`src/rtl/mem_pkg.sv`:
```
// Shared definitions for the data-memory controller: access-size codes,
// controller state encoding and byte-lane helpers.
package mem_pkg;

    localparam logic [1:0] SZ_BYTE = 2'b00;
    localparam logic [1:0] SZ_HALF = 2'b01;
    localparam logic [1:0] SZ_WORD = 2'b10;
    localparam logic [1:0] SZ_RSVD = 2'b11;

    typedef enum logic [1:0] {
        ST_IDLE = 2'd0,
        ST_WAIT = 2'd1,
        ST_DONE = 2'd2
    } state_t;

    // Little-endian lanes: a == 0 selects bits [7:0].
    function automatic logic [3:0] lane_mask(input logic [1:0] size, input logic [1:0] a);
        logic [3:0] m;
        m = 4'b0000;
        case (size)
            SZ_BYTE: m = 4'b0001 << a;
            SZ_HALF: m = 4'b0011 << a;
            SZ_WORD: m = 4'b1111;
            default: m = 4'b0000;
        endcase
        return m;
    endfunction

    function automatic logic is_misaligned(input logic [1:0] size, input logic [1:0] a);
        return (size == SZ_RSVD) ||
               (size == SZ_HALF && a[0]) ||
               (size == SZ_WORD && a != 2'b00);
    endfunction

    // Store data is replicated across lanes so the lane mask alone picks the target.
    function automatic logic [31:0] store_data(input logic [1:0] size, input logic [31:0] wdata);
        logic [31:0] d;
        d = wdata;
        case (size)
            SZ_BYTE: d = {4{wdata[7:0]}};
            SZ_HALF: d = {2{wdata[15:0]}};
            default: d = wdata;
        endcase
        return d;
    endfunction

endpackage

```
`src/rtl/data_mem_ctrl_if.sv`:
```
// Core-side load/store port and memory-side block-RAM port of the controller.
// Handshake: the core raises req with stable we/size/sign_ext/addr/wdata and must keep
// them stable while stall=1; the access completes on the first rising edge with stall=0.
interface data_mem_ctrl_if #(
    parameter int ADDR_W = 32,
    parameter int ERR_W  = 8
);
    logic              req;
    logic              we;
    logic [1:0]        size;
    logic              sign_ext;
    logic [ADDR_W-1:0] addr;
    logic [31:0]       wdata;
    logic [31:0]       rdata;
    logic              stall;
    logic              misalign;
    logic [ERR_W-1:0]  err_cnt;
    logic [ADDR_W-1:0] bad_addr;

    modport master (
        output req, we, size, sign_ext, addr, wdata,
        input  rdata, stall, misalign, err_cnt, bad_addr
    );

    modport slave (
        input  req, we, size, sign_ext, addr, wdata,
        output rdata, stall, misalign, err_cnt, bad_addr
    );
endinterface

interface mem_bus_if #(
    parameter int MEM_AW = 10
);
    logic              mem_en;
    logic [3:0]        mem_we;
    logic [MEM_AW-1:0] mem_addr;
    logic [31:0]       mem_wdata;
    logic [31:0]       mem_rdata;

    modport master (
        output mem_en, mem_we, mem_addr, mem_wdata,
        input  mem_rdata
    );

    modport slave (
        input  mem_en, mem_we, mem_addr, mem_wdata,
        output mem_rdata
    );
endinterface

```
`src/rtl/mem_load_align.sv`:
```
// Extracts the addressed byte/halfword from a memory word and sign- or zero-extends it.
module mem_load_align
    import mem_pkg::*;
(
    input  logic [31:0] mem_rdata,
    input  logic [1:0]  size,
    input  logic        sign_ext,
    input  logic [1:0]  a,
    output logic [31:0] data
);
    logic [7:0]  byte_v;
    logic [15:0] half_v;

    always_comb begin
        byte_v = mem_rdata[{a, 3'b000} +: 8];
        half_v = a[1] ? mem_rdata[31:16] : mem_rdata[15:0];
        data   = mem_rdata;
        case (size)
            SZ_BYTE: data = {{24{sign_ext & byte_v[7]}}, byte_v};
            SZ_HALF: data = {{16{sign_ext & half_v[15]}}, half_v};
            default: data = mem_rdata;
        endcase
    end
endmodule

```
`src/rtl/data_mem_ctrl.sv`:
```
// Load/store controller between the core and a synchronous block RAM with
// configurable read latency, byte lanes, extension and misalignment logging.
module data_mem_ctrl
    import mem_pkg::*;
#(
    parameter int ADDR_W  = 32,
    parameter int MEM_AW  = 10,
    parameter int LATENCY = 1,
    parameter int ERR_W   = 8
) (
    input  logic           clk,
    input  logic           rst,
    data_mem_ctrl_if.slave core,
    mem_bus_if.master      mem,
    output state_t         state_dbg
);
    localparam logic [2:0] LAT = 3'(LATENCY);

    state_t            state, state_next;
    logic [2:0]        cnt;
    logic [1:0]        lat_size;
    logic [1:0]        lat_a;
    logic              lat_sign;
    logic [31:0]       rdata_q;
    logic [31:0]       aligned;
    logic [ERR_W-1:0]  err_cnt_q;
    logic [ADDR_W-1:0] bad_addr_q;
    logic              misalign_c;
    logic              stall_c;
    logic              mem_en_c;
    logic [3:0]        mem_we_c;
    logic              accept_load;
    logic              capture;
    logic              log_err;

    assign misalign_c = core.req & is_misaligned(core.size, core.addr[1:0]);

    // Requests are only taken in IDLE and never while reset is held, so the
    // handshake outputs are all zero during reset even if req is still high.
    always_comb begin
        state_next  = state;
        stall_c     = 1'b0;
        mem_en_c    = 1'b0;
        mem_we_c    = 4'b0000;
        accept_load = 1'b0;
        capture     = 1'b0;
        log_err     = 1'b0;
        case (state)
            ST_IDLE: begin
                if (rst && core.req) begin
                    if (misalign_c) begin
                        log_err = 1'b1;
                    end else if (core.we) begin
                        mem_en_c = 1'b1;
                        mem_we_c = lane_mask(core.size, core.addr[1:0]);
                    end else begin
                        mem_en_c    = 1'b1;
                        stall_c     = 1'b1;
                        accept_load = 1'b1;
                        state_next  = ST_WAIT;
                    end
                end
            end
            ST_WAIT: begin
                stall_c = 1'b1;
                if (cnt == LAT) begin
                    capture    = 1'b1;
                    state_next = ST_DONE;
                end
            end
            ST_DONE: state_next = ST_IDLE;
            default: state_next = ST_IDLE;
        endcase
    end

    always_ff @(posedge clk or negedge rst) begin
        if (!rst) begin
            state <= ST_IDLE;
        end else begin
            state <= state_next;
        end
    end

    always_ff @(posedge clk or negedge rst) begin
        if (!rst) begin
            cnt      <= 3'd0;
            lat_size <= SZ_BYTE;
            lat_a    <= 2'b00;
            lat_sign <= 1'b0;
            rdata_q  <= 32'h0;
        end else begin
            if (accept_load) begin
                cnt      <= 3'd1;
                lat_size <= core.size;
                lat_a    <= core.addr[1:0];
                lat_sign <= core.sign_ext;
            end else if (state == ST_WAIT && !capture) begin
                cnt <= cnt + 3'd1;
            end
            if (capture) begin
                rdata_q <= aligned;
            end
        end
    end

    always_ff @(posedge clk or negedge rst) begin
        if (!rst) begin
            err_cnt_q  <= '0;
            bad_addr_q <= '0;
        end else if (log_err) begin
            if (err_cnt_q != '1) begin
                err_cnt_q <= err_cnt_q + 1'b1;
            end
            bad_addr_q <= core.addr;
        end
    end

    mem_load_align u_align (
        .mem_rdata (mem.mem_rdata),
        .size      (lat_size),
        .sign_ext  (lat_sign),
        .a         (lat_a),
        .data      (aligned)
    );

    assign core.rdata    = rdata_q;
    assign core.stall    = stall_c;
    assign core.misalign = misalign_c;
    assign core.err_cnt  = err_cnt_q;
    assign core.bad_addr = bad_addr_q;

    // Upper address bits are dropped, so accesses wrap around the memory.
    assign mem.mem_en    = mem_en_c;
    assign mem.mem_we    = mem_we_c;
    assign mem.mem_addr  = core.addr[MEM_AW+1:2];
    assign mem.mem_wdata = store_data(core.size, core.wdata);

    assign state_dbg = state;
endmodule

```
`src/flat_wrapper.sv`:
```
// flat-port wrapper written by rule: the top's interface ports become plain ports
module data_mem_ctrl_flat import mem_pkg::*;
#(
    parameter int ADDR_W  = 32,
    parameter int MEM_AW  = 10,
    parameter int LATENCY = 1,
    parameter int ERR_W   = 8
)
  (clk, rst, state_dbg, core_req, core_we, core_size, core_sign_ext, core_addr, core_wdata, core_rdata, core_stall, core_misalign, core_err_cnt, core_bad_addr, mem_mem_en, mem_mem_we, mem_mem_addr, mem_mem_wdata, mem_mem_rdata);
  data_mem_ctrl_if #(.ADDR_W(ADDR_W), .ERR_W(ERR_W)) core_i ();
  mem_bus_if #(.MEM_AW(MEM_AW)) mem_i ();
  input  logic clk;
  input  logic rst;
  output state_t state_dbg;
  input wire logic [$bits(core_i.req)-1:0] core_req;
  input wire logic [$bits(core_i.we)-1:0] core_we;
  input wire logic [$bits(core_i.size)-1:0] core_size;
  input wire logic [$bits(core_i.sign_ext)-1:0] core_sign_ext;
  input wire logic [$bits(core_i.addr)-1:0] core_addr;
  input wire logic [$bits(core_i.wdata)-1:0] core_wdata;
  output wire logic [$bits(core_i.rdata)-1:0] core_rdata;
  output wire logic [$bits(core_i.stall)-1:0] core_stall;
  output wire logic [$bits(core_i.misalign)-1:0] core_misalign;
  output wire logic [$bits(core_i.err_cnt)-1:0] core_err_cnt;
  output wire logic [$bits(core_i.bad_addr)-1:0] core_bad_addr;
  output wire logic [$bits(mem_i.mem_en)-1:0] mem_mem_en;
  output wire logic [$bits(mem_i.mem_we)-1:0] mem_mem_we;
  output wire logic [$bits(mem_i.mem_addr)-1:0] mem_mem_addr;
  output wire logic [$bits(mem_i.mem_wdata)-1:0] mem_mem_wdata;
  input wire logic [$bits(mem_i.mem_rdata)-1:0] mem_mem_rdata;
  assign core_i.req = core_req;
  assign core_i.we = core_we;
  assign core_i.size = core_size;
  assign core_i.sign_ext = core_sign_ext;
  assign core_i.addr = core_addr;
  assign core_i.wdata = core_wdata;
  assign core_rdata = core_i.rdata;
  assign core_stall = core_i.stall;
  assign core_misalign = core_i.misalign;
  assign core_err_cnt = core_i.err_cnt;
  assign core_bad_addr = core_i.bad_addr;
  assign mem_mem_en = mem_i.mem_en;
  assign mem_mem_we = mem_i.mem_we;
  assign mem_mem_addr = mem_i.mem_addr;
  assign mem_mem_wdata = mem_i.mem_wdata;
  assign mem_i.mem_rdata = mem_mem_rdata;
  data_mem_ctrl #(.ADDR_W(ADDR_W), .MEM_AW(MEM_AW), .LATENCY(LATENCY), .ERR_W(ERR_W)) u_core (.clk(clk), .rst(rst), .core(core_i), .mem(mem_i), .state_dbg(state_dbg));
endmodule
```
`config.mk`:
```
export PLATFORM = asap7
export DESIGN_NAME = data_mem_ctrl_flat
export DESIGN_NICKNAME = d
export VERILOG_FILES = /design/src/rtl/mem_pkg.sv /design/src/rtl/data_mem_ctrl_if.sv /design/src/rtl/mem_load_align.sv /design/src/rtl/data_mem_ctrl.sv /design/src/flat_wrapper.sv
export SDC_FILE = /design/constraint.sdc
export NUM_CORES = 1
export LEC_CHECK = 0
export ABC_AREA = 0
export BUFFER_PORTS_ARGS = -buffer_cell BUFx4_ASAP7_75t_R
export CAP_MARGIN = 10
export CORE_ASPECT_RATIO = 0.9
export CORE_MARGIN = 1
export CORE_UTILIZATION = 45
export CORNER = WC
export CTS_CLUSTER_DIAMETER = 30
export CTS_CLUSTER_SIZE = 12
export DETAILED_ROUTE_END_ITERATION = 12
export PLACE_DENSITY = 0.79
export SYNTH_ARGS = -nofsm -noshare
export SYNTH_HDL_FRONTEND = slang
export SYNTH_SLANG_ARGS = --single-unit
```
`constraint.sdc`:
```
# times in ps, capacitances in fF
create_clock -name clk -period 470 [get_ports clk]
set_input_delay 94 -clock clk [delete_from_list [all_inputs] [get_ports clk]]
set_output_delay 94 -clock clk [all_outputs]
set_load 5 [all_outputs]
```
### After elaboration in Yosys (flattened, before gate mapping)

Cells that the tools add are included.

| operators by class | value |
|---|---|
| add/sub/neg operators | 2 |
| eq/ne operators | 11 |
| shifts and indexed selects | 3 |
| mux-type cells | 28 |
| bitwise gates (word level) | 3 |
| reduce and logical (&&, ||, !) cells | 14 |

Operators with widths:

| operator | number |
|---|---|
| $pmux W32 S2 | 2 |
| $shiftx A32 B6 Y8 | 1 |
| $mux W16 | 1 |
| $mux W4 | 4 |
| $mux W1 | 12 |
| $pmux W4 S3 | 1 |
| $add A8 B1 Y8 const B | 1 |
| $mux W2 | 4 |
| $ne A8 B8 Y1 const B | 1 |
| $eq A2 B1 Y1 const B | 3 |
| $logic_not A2 Y1 | 3 |
| $mux W3 | 2 |
| $eq A2 B2 Y1 const B | 2 |
| $logic_and A1 B1 Y1 | 4 |
| $ne A2 B1 Y1 const B | 2 |
| $ne A2 B2 Y1 const B | 2 |
| $pmux W2 S2 | 1 |
| $reduce_and A4 Y1 | 1 |
| $reduce_bool A2 Y1 | 2 |
| $shl A1 B2 Y4 const A | 1 |
| $shl A2 B2 Y4 const A | 1 |
| $add A3 B1 Y3 const B | 1 |
| $and A1 B1 Y1 | 3 |
| $eq A3 B1 Y1 const B | 1 |
| other kinds (4) | 5 |

| word-level totals | value |
|---|---|
| flip-flop bits (word level) | 82 |
| bits of input ports | 103 |
| logic and storage cells | 69 |

### Longest topological paths before layout

Gate-level depths: netlist of the first run.

| depth | value |
|---|---|
| depth after elaboration | 9 |
| gate-level depth with buffers | 7 |
| gate-level depth less buffers | 5 |

### By module

Synthesis of the first run repeated with hierarchy kept, for this count alone.

| second synthesis, totals | value |
|---|---|
| cells, all modules | 554 |
| area, all modules | 72.025 µm² |

Modules (own cells, without submodules):

| module | times used | cells each | area an instance (µm²) | sequential area each (µm²) |
|---|---|---|---|---|
| data_mem_ctrl | 1 | 472 | 62.563 | 31.085 |
| mem_load_align | 1 | 82 | 9.462 | 0.000 |

### Worst setup path before layout of the first run

No wires, ideal clock.

| path | value |
|---|---|
| path kind | input to output |
| start | in core_addr[1] |
| end | out core_stall |
| arrival time | 393.9 ps |
| path slack | -17.9 ps |
| stages on the path | 7 |
| cells stage by stage | BUFx3 -> OR3x1 -> OAI21x1 -> AND3x1 -> BUFx2 -> BUFx2 -> AO21x1 |

| between the ends | value |
|---|---|
| longest elaborated chain between the ends | 7 |

Ends and longest elaborated chain:

| item | RTL line | source |
|---|---|---|
| start, declared | flat_wrapper.sv:19 | `input wire logic [$bits(core_i.addr)-1:0] core_addr;` |
| $reduce_bool A2 Y1 | mem_pkg.sv:32 | `(size == SZ_WORD && a != 2'b00);` |
| $logic_and A1 B1 Y1 | mem_pkg.sv:32 |  |
| $logic_or A1 B1 Y1 | mem_pkg.sv:31 | `(size == SZ_HALF && a[0]) \|\|` |
| $and A1 B1 Y1 | data_mem_ctrl.sv:36 | `assign misalign_c = core.req & is_misaligned(core.size, core.addr[1:0]);` |
| $mux W1 | data_mem_ctrl.sv:51 | `if (misalign_c) begin` |
| $mux W1 | data_mem_ctrl.sv:50 | `if (rst && core.req) begin` |
| $pmux W1 S2 | data_mem_ctrl.sv:48 | `case (state)` |
| end, declared | flat_wrapper.sv:22 | `output wire logic [$bits(core_i.stall)-1:0] core_stall;` |

Every way passes these cells.

### Final worst setup path of the first run

| path | value |
|---|---|
| start | reg u_core.state[1], in the netlist u_core.state_dbg[1] |
| end | out mem_mem_we[2] |

| between the ends | value |
|---|---|
| longest elaborated chain between the ends | 2 |

Ends and longest elaborated chain:

| item | RTL line | source |
|---|---|---|
| start, declared | data_mem_ctrl.sv:19 | `state_t state, state_next;` |
| start signal, assigned | data_mem_ctrl.sv:80 | `state <= state_next;` |
| $logic_not A2 Y1 | data_mem_ctrl.sv:48 |  |
| $mux W4 | data_mem_ctrl.sv:48 |  |
| end, declared | flat_wrapper.sv:27 | `output wire logic [$bits(mem_i.mem_we)-1:0] mem_mem_we;` |

Every way passes these cells.

==> flow_summary.yaml, run 1 <==
power:
  p_int_mw: 0.5496
  p_sw_frac: 0.4104
  p_leak_nw: 1124
  power_frac_comb: 0.571
  p_per_area_mw_per_mm2: 9502
  switchingPower_mw: 0.3834
  ir_worst_vdd_uv: 4879
  pwr-share-seq: 0.318
  clkPwrFrac: 0.110
grt:
  grt_first_pass_wirelength_mm: 2.759
  globalRoute.totalOverflow: 0
  grt_pass1_vias: 5432
  grt_max_degree: 45
  track_usage: 0.1032
route:
  first_iter_violations: 146
  drc: 0
  detail_route.first_pass.iterations: 4
  routedWlPerCell_um: 1.930
  vias: 5781
  vias_per_cell: 6.346
  totalWireLength_mm: 1.758
  ant_nets: 0
worst_setup_path:
  r2r_setup_slack_ps: 27
  crit_type: "reg -> out"
  reg2reg_depth: 5
  startpoint_type: "register"
  cp-end-kind: "output pin"
  cp_max_fo: 4
  worstPathArrival_ps: 367
  cp.required_ps: 376
timing:
  max_freq_mhz: 2170
  setup_ws_ps: 9.254
  fin_tns_setup_ps: 0
  drv_slew: 0
  setup_violations: 0
  min_period_over_period: 0.9803
  rsz0062_at_grt: "yes"
  period_minus_slack_ps: 460.7
  worst_slew_pin_slew_ps: 210.2
  finClkSkew_ps: 6.622
  slew_headroom: 0.3432
  hold_viol: 0
floorplan:
  die_y_um: 13.75
  fp-row-count: 43
  die-area_sq_um: 206.9
  core_sq_um: 151.1
  die_w_um: 15.05
  start_util: 0.4566
  ios: 226
synth:
  syn_area_per_cell_sq_um: 0.1304
  syn_inst: 529
  ys_types: 29
  synthTopCellsByArea: "DFFASRHQNx1 45%, AO21x1 12%, AND2x2 10%, INVx1 5.5%, BUFx2 4.1%"
  synth.most_common_cell: "AO21x1"
  yosys-top-cells-count: "95 x AO21x1, 86 x INVx1, 82 x DFFASRHQNx1, 79 x AND2x2, 39 x BUFx2"
  ys_ff_latch: 82
  ys_warn_count: 1
  yosysTopAreaCellShare: 0.4505
  synth_ff_type: "DFFASRHQNx1"
  synth_seq_area_share: 0.4505
  synthArstFlopShare: 1.000
  synth_largest_area_cell: "DFFASRHQNx1"
  syn-cell-area_sq_um: 68.99
clock_network:
  cts_buffers: 9
  clock-sinks: 82
  root_buffer: "BUFx4"
  clk_pin_slew_worst_paths_ps: 37
  cts_hold_buf: 0
  insertion_delay_ps: 94
  cts_tree: "built"
  clk_path_buf_depth: 2
  htree_num_levels: 3
cells_and_area:
  n_antenna_cell: 0
  syn2layout_area_growth_pct: 42.50
  fin_area_sq_um: 98.31
  drive_gt1_frac: 0.4739
  layout.nets: 923
  final_core_util: 0.6507
min_path:
  min_path_cells: 2
  hp-class: "in -> reg"
job:
  cap_violations: 0
place:
  hpwl_mm: 1.401
  io_buffers: 225
  place_ws_ps: 19.32
  gp_congestion: 0.6077
  dpl_cell_area_sq_um: 95.85
outcome:
  status: "completed"
[critical path, cell delays in order, from the launching register on]
cell and delay, ps:
DFFASRHQNx1 94, AND4x2 67, AND3x4 47, OA21x2 35, BUFx6f 29
[cells by family after synthesis]
kind of cell | synth area share
AOI/OAI and AO/OA | 0.2371
xor gates and xnor gates | 0.009721
buffers and inverters | 0.1120
DFF | 0.4505
other | 0.0006340
and+or+nand+nor | 0.1900
[power by group through the flow]
stage,Clock (mW),Sequential (mW),Combinational [mW]
floorplan,0,0.298,0.365
global placement,0,0.301,0.527
detailed placement,0,0.303,0.531
CTS,0.105,0.298,0.535
global route,0.110,0.302,0.554
finish,0.103,0.298,0.533
[layout by cell type, fill, tap and decap left out, types with 8 or more instances in the layout]
cell type	n
NAND2x1	19
BUFx2	18
BUFx6f	8
OR3x1	12
AOI22x1	16
BUFx4	229
NOR2x1	12
AND3x1	12
AO21x1	94
DFFASRHQNx1	82
TIEHIx1	82
AND2x2	79
INVx1	86
OA21x2	26
[final cells by class]
cell class                      count  area (sq um)
Clock buffer                       13         1.516
Clock inverter                      3        0.2624
Fill cell                         803         52.78
Inverter                           87         3.835
Multi-Input combinational cell    310         30.40
Sequential cell                    82         31.08
Tap cell                           86         2.508
Tie cell                           82         3.587
Timing Repair Buffer              248         25.12
[worst paths after layout]
path                                                         from                                   end
min in group asynchronous                                     rst     u_core.core.rdata[17]$_DFFE_PN0P_
worst min-delay path                                core_sign_ext           u_core.lat_sign$_DFFE_PN0P_
max in group asynchronous                                     rst  u_core.core.bad_addr[28]$_DFFE_PN0P_
worst max-delay path              u_core.state_dbg[1]$_DFFE_PN0P_                         mem_mem_we[2]
worst min register to register  u_core.core.rdata[15]$_DFFE_PN0P_     u_core.core.rdata[15]$_DFFE_PN0P_
worst max register to register          u_core.cnt[2]$_DFFE_PN0P_     u_core.core.rdata[10]$_DFFE_PN0P_
[per-stage QoR]
| stage | std cells | hold WS, ps | total power [mW] |
|---|---|---|---|
| 4_1_cts | 911 | 37.31 | 0.9369 |
| 5_1_grt | 911 | 32.87 | 0.9661 |
| 3_3_place_gp | 892 | 83.31 | 0.8280 |
| 6_report | 911 | 40.15 | 0.9342 |
| 2_1_floorplan | 610 | 65.75 | 0.6631 |
| 3_5_place_dp | 892 | 83.48 | 0.8330 |
[metal layers]
metal / routed length [um] / vias up / GRT usage / share of wire
M1: - / 2195 / - / -
M2: 587 / 3021 / 0.2215 / 0.33
M3: 790 / 448 / 0.1858 / 0.45
M4: 266 / 115 / 0.05697 / 0.15
M5: 112 / 2 / 0.04955 / 0.064
M6: 1 / 0 / 0 / 0.00057
M7: 0 / - / 0 / 0
[registers in the layout, summed over array words and instances (netlist names)]
signal / cells
u_core.core.bad_addr: 32
u_core.state_dbg: 2
u_core.lat_a: 2
u_core.cnt: 3
u_core.core.err_cnt: 8
u_core.lat_size: 2
u_core.core.rdata: 32
u_core.lat_sign: 1
[timing repair]
item | CTS | global route
setup endpoints to repair | 5 | 6
pin swaps | 1 | 2
setup buffers | 3 | 0
gates resized for setup | 9 | 6
(Power assumes the default switching activity.)
==> inputs of run 2 (changes only) <==
- PLACE_DENSITY: 0.79 -> 0.78
- REMOVE_ABC_BUFFERS: not set -> 1
- SYNTH_HIERARCHICAL: not set -> 1
- SYNTH_MINIMUM_KEEP_SIZE: not set -> 0
==> flow_summary.yaml, run 2 <==
floorplan:
  die-area_sq_um: 214.7
  core_sq_um: 157.8
  ios: 226
  die_w_um: 15.34
  die_y_um: 14.00
  fp-row-count: 44
  start_util: 0.4564
clock_network:
  clock-sinks: 82
  htree_num_levels: 3
  cts_buffers: 9
  clk_pin_slew_worst_paths_ps: 36
  cts_hold_buf: 0
  root_buffer: "BUFx4"
  insertion_delay_ps: 92
  cts_tree: "built"
  clk_path_buf_depth: 2
place:
  io_buffers: 225
  gp_congestion: 0.5994
  hpwl_mm: 1.449
  place_ws_ps: 15.17
  placed_cells: 912
  dpl_cell_area_sq_um: 97.92
power:
  p_per_area_mw_per_mm2: 9792
  p_leak_nw: 1166
  ir_worst_vdd_uv: 2702
  finalPower_mw: 0.9817
worst_setup_path:
  cp.required_ps: 376
  cp_max_fo: 3
  crit_type: "reg -> out"
  cp-end-kind: "output pin"
  worstPathArrival_ps: 390
  startpoint_type: "register"
route:
  first_iter_violations: 185
  drc: 0
  ant_nets: 0
  totalWireLength_mm: 1.847
  routedWlPerCell_um: 1.982
  vias: 6126
  vias_per_cell: 6.573
  detail_route.first_pass.iterations: 5
job:
  cap_violations: 0
synth:
  syn_area_per_cell_sq_um: 0.1300
  synth.most_common_cell: "AO21x1"
  ys_types: 37
  synth_seq_area_share: 0.4316
  synthArstFlopShare: 1.000
  synth-simple-area-share: 0.1810
  synth_comb_area_leader: "compound AO/OA/AOI/OAI gates"
  synth-compound-area-share: 0.2569
  syn_inst: 554
  synth_ff_type: "DFFASRHQNx1"
  ys_ff_latch: 82
  ys_warn_count: 34
  yosys-top-cells-count: "121 x AO21x1, 100 x AND2x2, 89 x INVx1, 82 x DFFASRHQNx1, 40 x BUFx2"
  yosysTopAreaCellShare: 0.4316
  synthTopCellsByArea: "DFFASRHQNx1 43%, AO21x1 15%, AND2x2 12%, INVx1 5.4%, BUFx2 4.0%"
  synth_fa_ha_area_frac: 0
  synth_largest_area_cell: "DFFASRHQNx1"
  syn-cell-area_sq_um: 72.03
  synthXorXnorAreaFrac: 0.009514
cells_and_area:
  n_antenna_cell: 0
  fin_area_sq_um: 100.3
  mostFrequentLayoutCell: "BUFx4"
  layout.nets: 943
  final_cell_mix: "229 x BUFx4, 121 x AO21x1, 100 x AND2x2"
  drive_gt1_frac: 0.4870
  final_core_util: 0.6353
  n_fill_cell: 840
  layoutNonFillerInstCount: 932
  syn2layout_area_growth_pct: 39.19
  multi_input_area_sq_um: 32.34
  seq_area_sq_um: 31.08
timing:
  slew_headroom: 0.2134
  fin_tns_setup_ps: -52.81
  max_freq_mhz: 2067
  rsz0062_at_grt: "yes"
  min_period_over_period: 1.030
  setup_violations: 5
  worst_slew_pin_slew_ps: 251.7
  finClkSkew_ps: 6.544
  timing.hold.ws_ps: 38.70
  period_minus_slack_ps: 483.9
  drv_slew: 0
  hold_viol: 0
  setup_ws_ps: -13.87
grt:
  use_m3: 0.2152
  grt_first_pass_wirelength_mm: 2.890
  track_usage: 0.1048
  grt_use_m2: 0.2004
  use_m4: 0.05714
  globalRoute.totalOverflow: 0
  grt_max_degree: 83
  top_usage_layer: "M3"
  grt_pass1_vias: 6031
outcome:
  failed_checks: "setup timing"
  status: "complete, but fails checks"
min_path:
  hp-class: "in -> reg"
run 2: changes by cell type after synthesis, moves of 3 or more:
cell,before,now
OA211x2,4,1
AND3x1,14,8
NAND2x1,19,6
AO222x2,7,15
OR3x1,12,3
AND2x2,79,100
OA21x2,26,17
OAI21x1,4,1
INVx1,86,89
AO21x1,95,121
AO221x1,0,16
AOI22x1,16,1
run 2: final timing paths:
check                                                         from                                  to  slack (ps)  cells past startpoint
worst max-delay path               u_core/state_dbg[1]$_DFFE_PN0P_                          core_stall         -14                      5
worst min-delay path                                 core_sign_ext         u_core/lat_sign$_DFFE_PN0P_          39                      2
worst max register to register      u_core/lat_size[0]$_DFFE_PN0P_   u_core/core.rdata[22]$_DFFE_PN0P_          16                      6
worst min register to register  u_core/core.err_cnt[7]$_DFFE_PN0P_  u_core/core.err_cnt[7]$_DFFE_PN0P_          87                      1
max in group asynchronous                                      rst   u_core/core.rdata[25]$_DFFE_PN0P_         333                      2
min in group asynchronous                                      rst    u_core/core.rdata[8]$_DFFE_PN0P_          43                      2
run 2: where the power goes:
part	switching (mW)	internal, mW
sequential	0.0300	0.254
combinational	0.315	0.284
clock	0.0521	0.0454
total	0.397	0.584
run 2: layout make-up:
class	instances	area share
well taps	88	0.02560
multi-input cells	327	0.3226
inverters	91	0.04014
clock buffers	14	0.01513
tie cells	82	0.03578
repair buffers	247	0.2497
clock inverters	1	0.001018
flip-flops and latches	82	0.3101
run 2: critical path, stage by stage (launching register included):
cell and delay, ps:
DFFASRHQNx1 99, AND4x2 41, BUFx3 28, OA211x2 55
OR2x2 43, BUFx6f 32
run 2: per-layer routing:
layer,share of wire,up-vias,wire length (um)
M1,-,2305,-
M2,0.31,3169,575
M3,0.49,514,900
M4,0.14,136,263
M5,0.058,2,108
M6,0,0,0
M7,0,-,0
run 2: cell families after synthesis:
logic type / Yosys count
AO/OA/AOI/OAI: 179
other: 1
XOR/XNOR: 4
AND/OR/NAND/NOR: 144
flip-flops: 82
buffers and inverters: 144
run 2: repair_timing:
item / in CTS / in global routing
endpoints found under the hold margin: 0 / 0
resized for setup: 11 / 1
cloned: 0 / 0
pin swaps: 3 / 2
endpoints found under the setup margin: 4 / 5
setup buffers: 2 / 3
==> inputs of run 3 (changes only) <==
- CORE_MARGIN: 1 -> 1.2
==> flow_summary.yaml, run 3 (synthesis results as in run 2) <==
outcome:
  status: "complete, but fails checks"
  failed_checks: "setup timing"
cells_and_area:
  drive_gt1_frac: 0.4906
  n_antenna_cell: 0
  syn2layout_area_growth_pct: 40.16
  mostFrequentLayoutCell: "BUFx4"
  layout.nets: 946
  final_cell_mix: "229 x BUFx4, 121 x AO21x1, 100 x AND2x2"
  layoutNonFillerInstCount: 934
min_path:
  hp-class: "in -> async"
worst_setup_path:
  cpMaxStageDelayCell: "DFFASRHQNx1"
  cp-end-kind: "output pin"
  crit_family: "flip-flops"
  cp.required_ps: 376
  crit_top_cell: "BUFx6f"
  worstPathArrival_ps: 393
  crit_start: "u_core/state_dbg[0]$_DFFE_PN0P_"
  worstReg2RegStart: "u_core/lat_size[0]$_DFFE_PN0P_"
  max_stage_delay_ps: 101
  cp_max_fo: 3
  startpoint_type: "register"
  path_buf_inv: 2
  cp_cell_sequence: "AND4x2 -> BUFx6f -> OA211x2 -> OR2x2 -> BUFx6f"
  crit_type: "reg -> out"
clock_network:
  insertion_delay_ps: 94
  cts_buffers: 9
  clock-sinks: 82
  clk_path_buf_depth: 2
  clk_pin_slew_worst_paths_ps: 36
  htree_num_levels: 3
  root_buffer: "BUFx4"
  cts_tree: "built"
power:
  switchingPower_mw: 0.4000
  p_leak_nw: 1184
  p_int_mw: 0.5862
  p_sw_frac: 0.4051
  pwr-share-seq: 0.288
  finalPower_mw: 0.9874
  power_frac_comb: 0.610
  ir_worst_vdd_uv: 4310
  p_per_area_mw_per_mm2: 9781
  clkPwrFrac: 0.102
route:
  vias_per_cell: 6.601
  vias: 6165
  ant_nets: 0
  totalWireLength_mm: 1.900
  drc: 0
  first_iter_violations: 205
  detail_route.first_pass.iterations: 5
  routedWlPerCell_um: 2.034
timing:
  finClkSkew_ps: 6.645
  max_freq_mhz: 2055
  slew_headroom: 0.1534
  hold_viol: 0
  period_minus_slack_ps: 486.6
  fin_tns_setup_ps: -62.72
  rsz0062_at_grt: "yes"
  min_period_over_period: 1.035
  timing.hold.ws_ps: 13.17
  setup_ws_ps: -16.59
  drv_slew: 0
  setup_violations: 4
  worst_slew_pin_slew_ps: 270.9
grt:
  track_usage: 0.1023
  grt_pass1_vias: 6021
  globalRoute.totalOverflow: 0
  grt_max_degree: 82
  grt_first_pass_wirelength_mm: 3.021
floorplan:
  die_y_um: 14.40
  fp-row-count: 43
  ios: 226
  core_sq_um: 154.2
  die_w_um: 15.74
  start_util: 0.4670
  die-area_sq_um: 226.6
place:
  io_buffers: 225
  hpwl_mm: 1.506
  gp_congestion: 0.5750
  placed_cells: 913
job:
  cap_violations: 0
[run 3: per-layer routing]
| layer | global-route usage | vias up | share of wire | wire, um |
|---|---|---|---|---|
| M1 | - | 2310 | - | - |
| M2 | 0.2002 | 3206 | 0.32 | 604 |
| M3 | 0.2040 | 522 | 0.48 | 909 |
| M4 | 0.05740 | 127 | 0.14 | 274 |
| M5 | 0.04153 | 0 | 0.058 | 111 |
| M6 | 0 | 0 | 0 | 0 |
| M7 | 0 | - | 0 | 0 |
[run 3: repair_timing]
item / CTS / global route
hold buffers: 1 / 0
hold endpoints to repair: 1 / 0
gates resized for setup: 13 / 2
pin swaps: 4 / 4
endpoints found under the setup margin: 4 / 5
setup buffers: 3 / 1
[run 3: metrics by stage]
step	utilization	cell area, sq um	setup WS [ps]
after floorplan	-	70.90	-83.87
after global placement	0.6373	98.28	18.46
after detailed placement	0.6373	98.28	14.73
after CTS	0.6526	100.6	-22.13
after global routing	0.6546	101.0	-29.01
final	0.6546	101.0	-16.59
[run 3: worst register-to-register path: stages (launching register included)]
cell and delay [ps]:
DFFASRHQNx1 102, INVx1 26, BUFx2 52, AND2x2 43, AND3x1 98, AO221x1 64
AO21x1 33
[run 3: layout make-up]
class	count	area, sq um
Fill cell	810	53.28
Multi-Input combinational cell	327	32.51
Sequential cell	82	31.08
Timing Repair Buffer	250	25.52
Inverter	91	4.024
Tie cell	82	3.587
Tap cell	86	2.508
Clock buffer	13	1.473
Clock inverter	3	0.2479
[run 3: power by group through the flow]
stage                     logic [mW]  registers (mW)  clock network, mW
after floorplan                0.402           0.285                  0
after global placement         0.594           0.288                  0
after detailed placement       0.600           0.289                  0
after CTS                      0.604           0.285              0.102
after global routing           0.628           0.288              0.107
final                          0.602           0.284              0.100
[run 3: path summary, 6_finish.rpt]
kind                                                             end  slack, ps  cells past startpoint
worst min-delay path               u_core/core.rdata[25]$_DFFE_PN0P_         13                      2
max in group asynchronous       u_core/core.bad_addr[25]$_DFFE_PN0P_        291                      3
worst max register to register     u_core/core.rdata[31]$_DFFE_PN0P_         24                      6
min in group clk                         u_core/lat_sign$_DFFE_PN0P_         38                      2
worst min register to register    u_core/core.err_cnt[7]$_DFFE_PN0P_         89                      1
worst max-delay path                                      core_stall        -17                      5
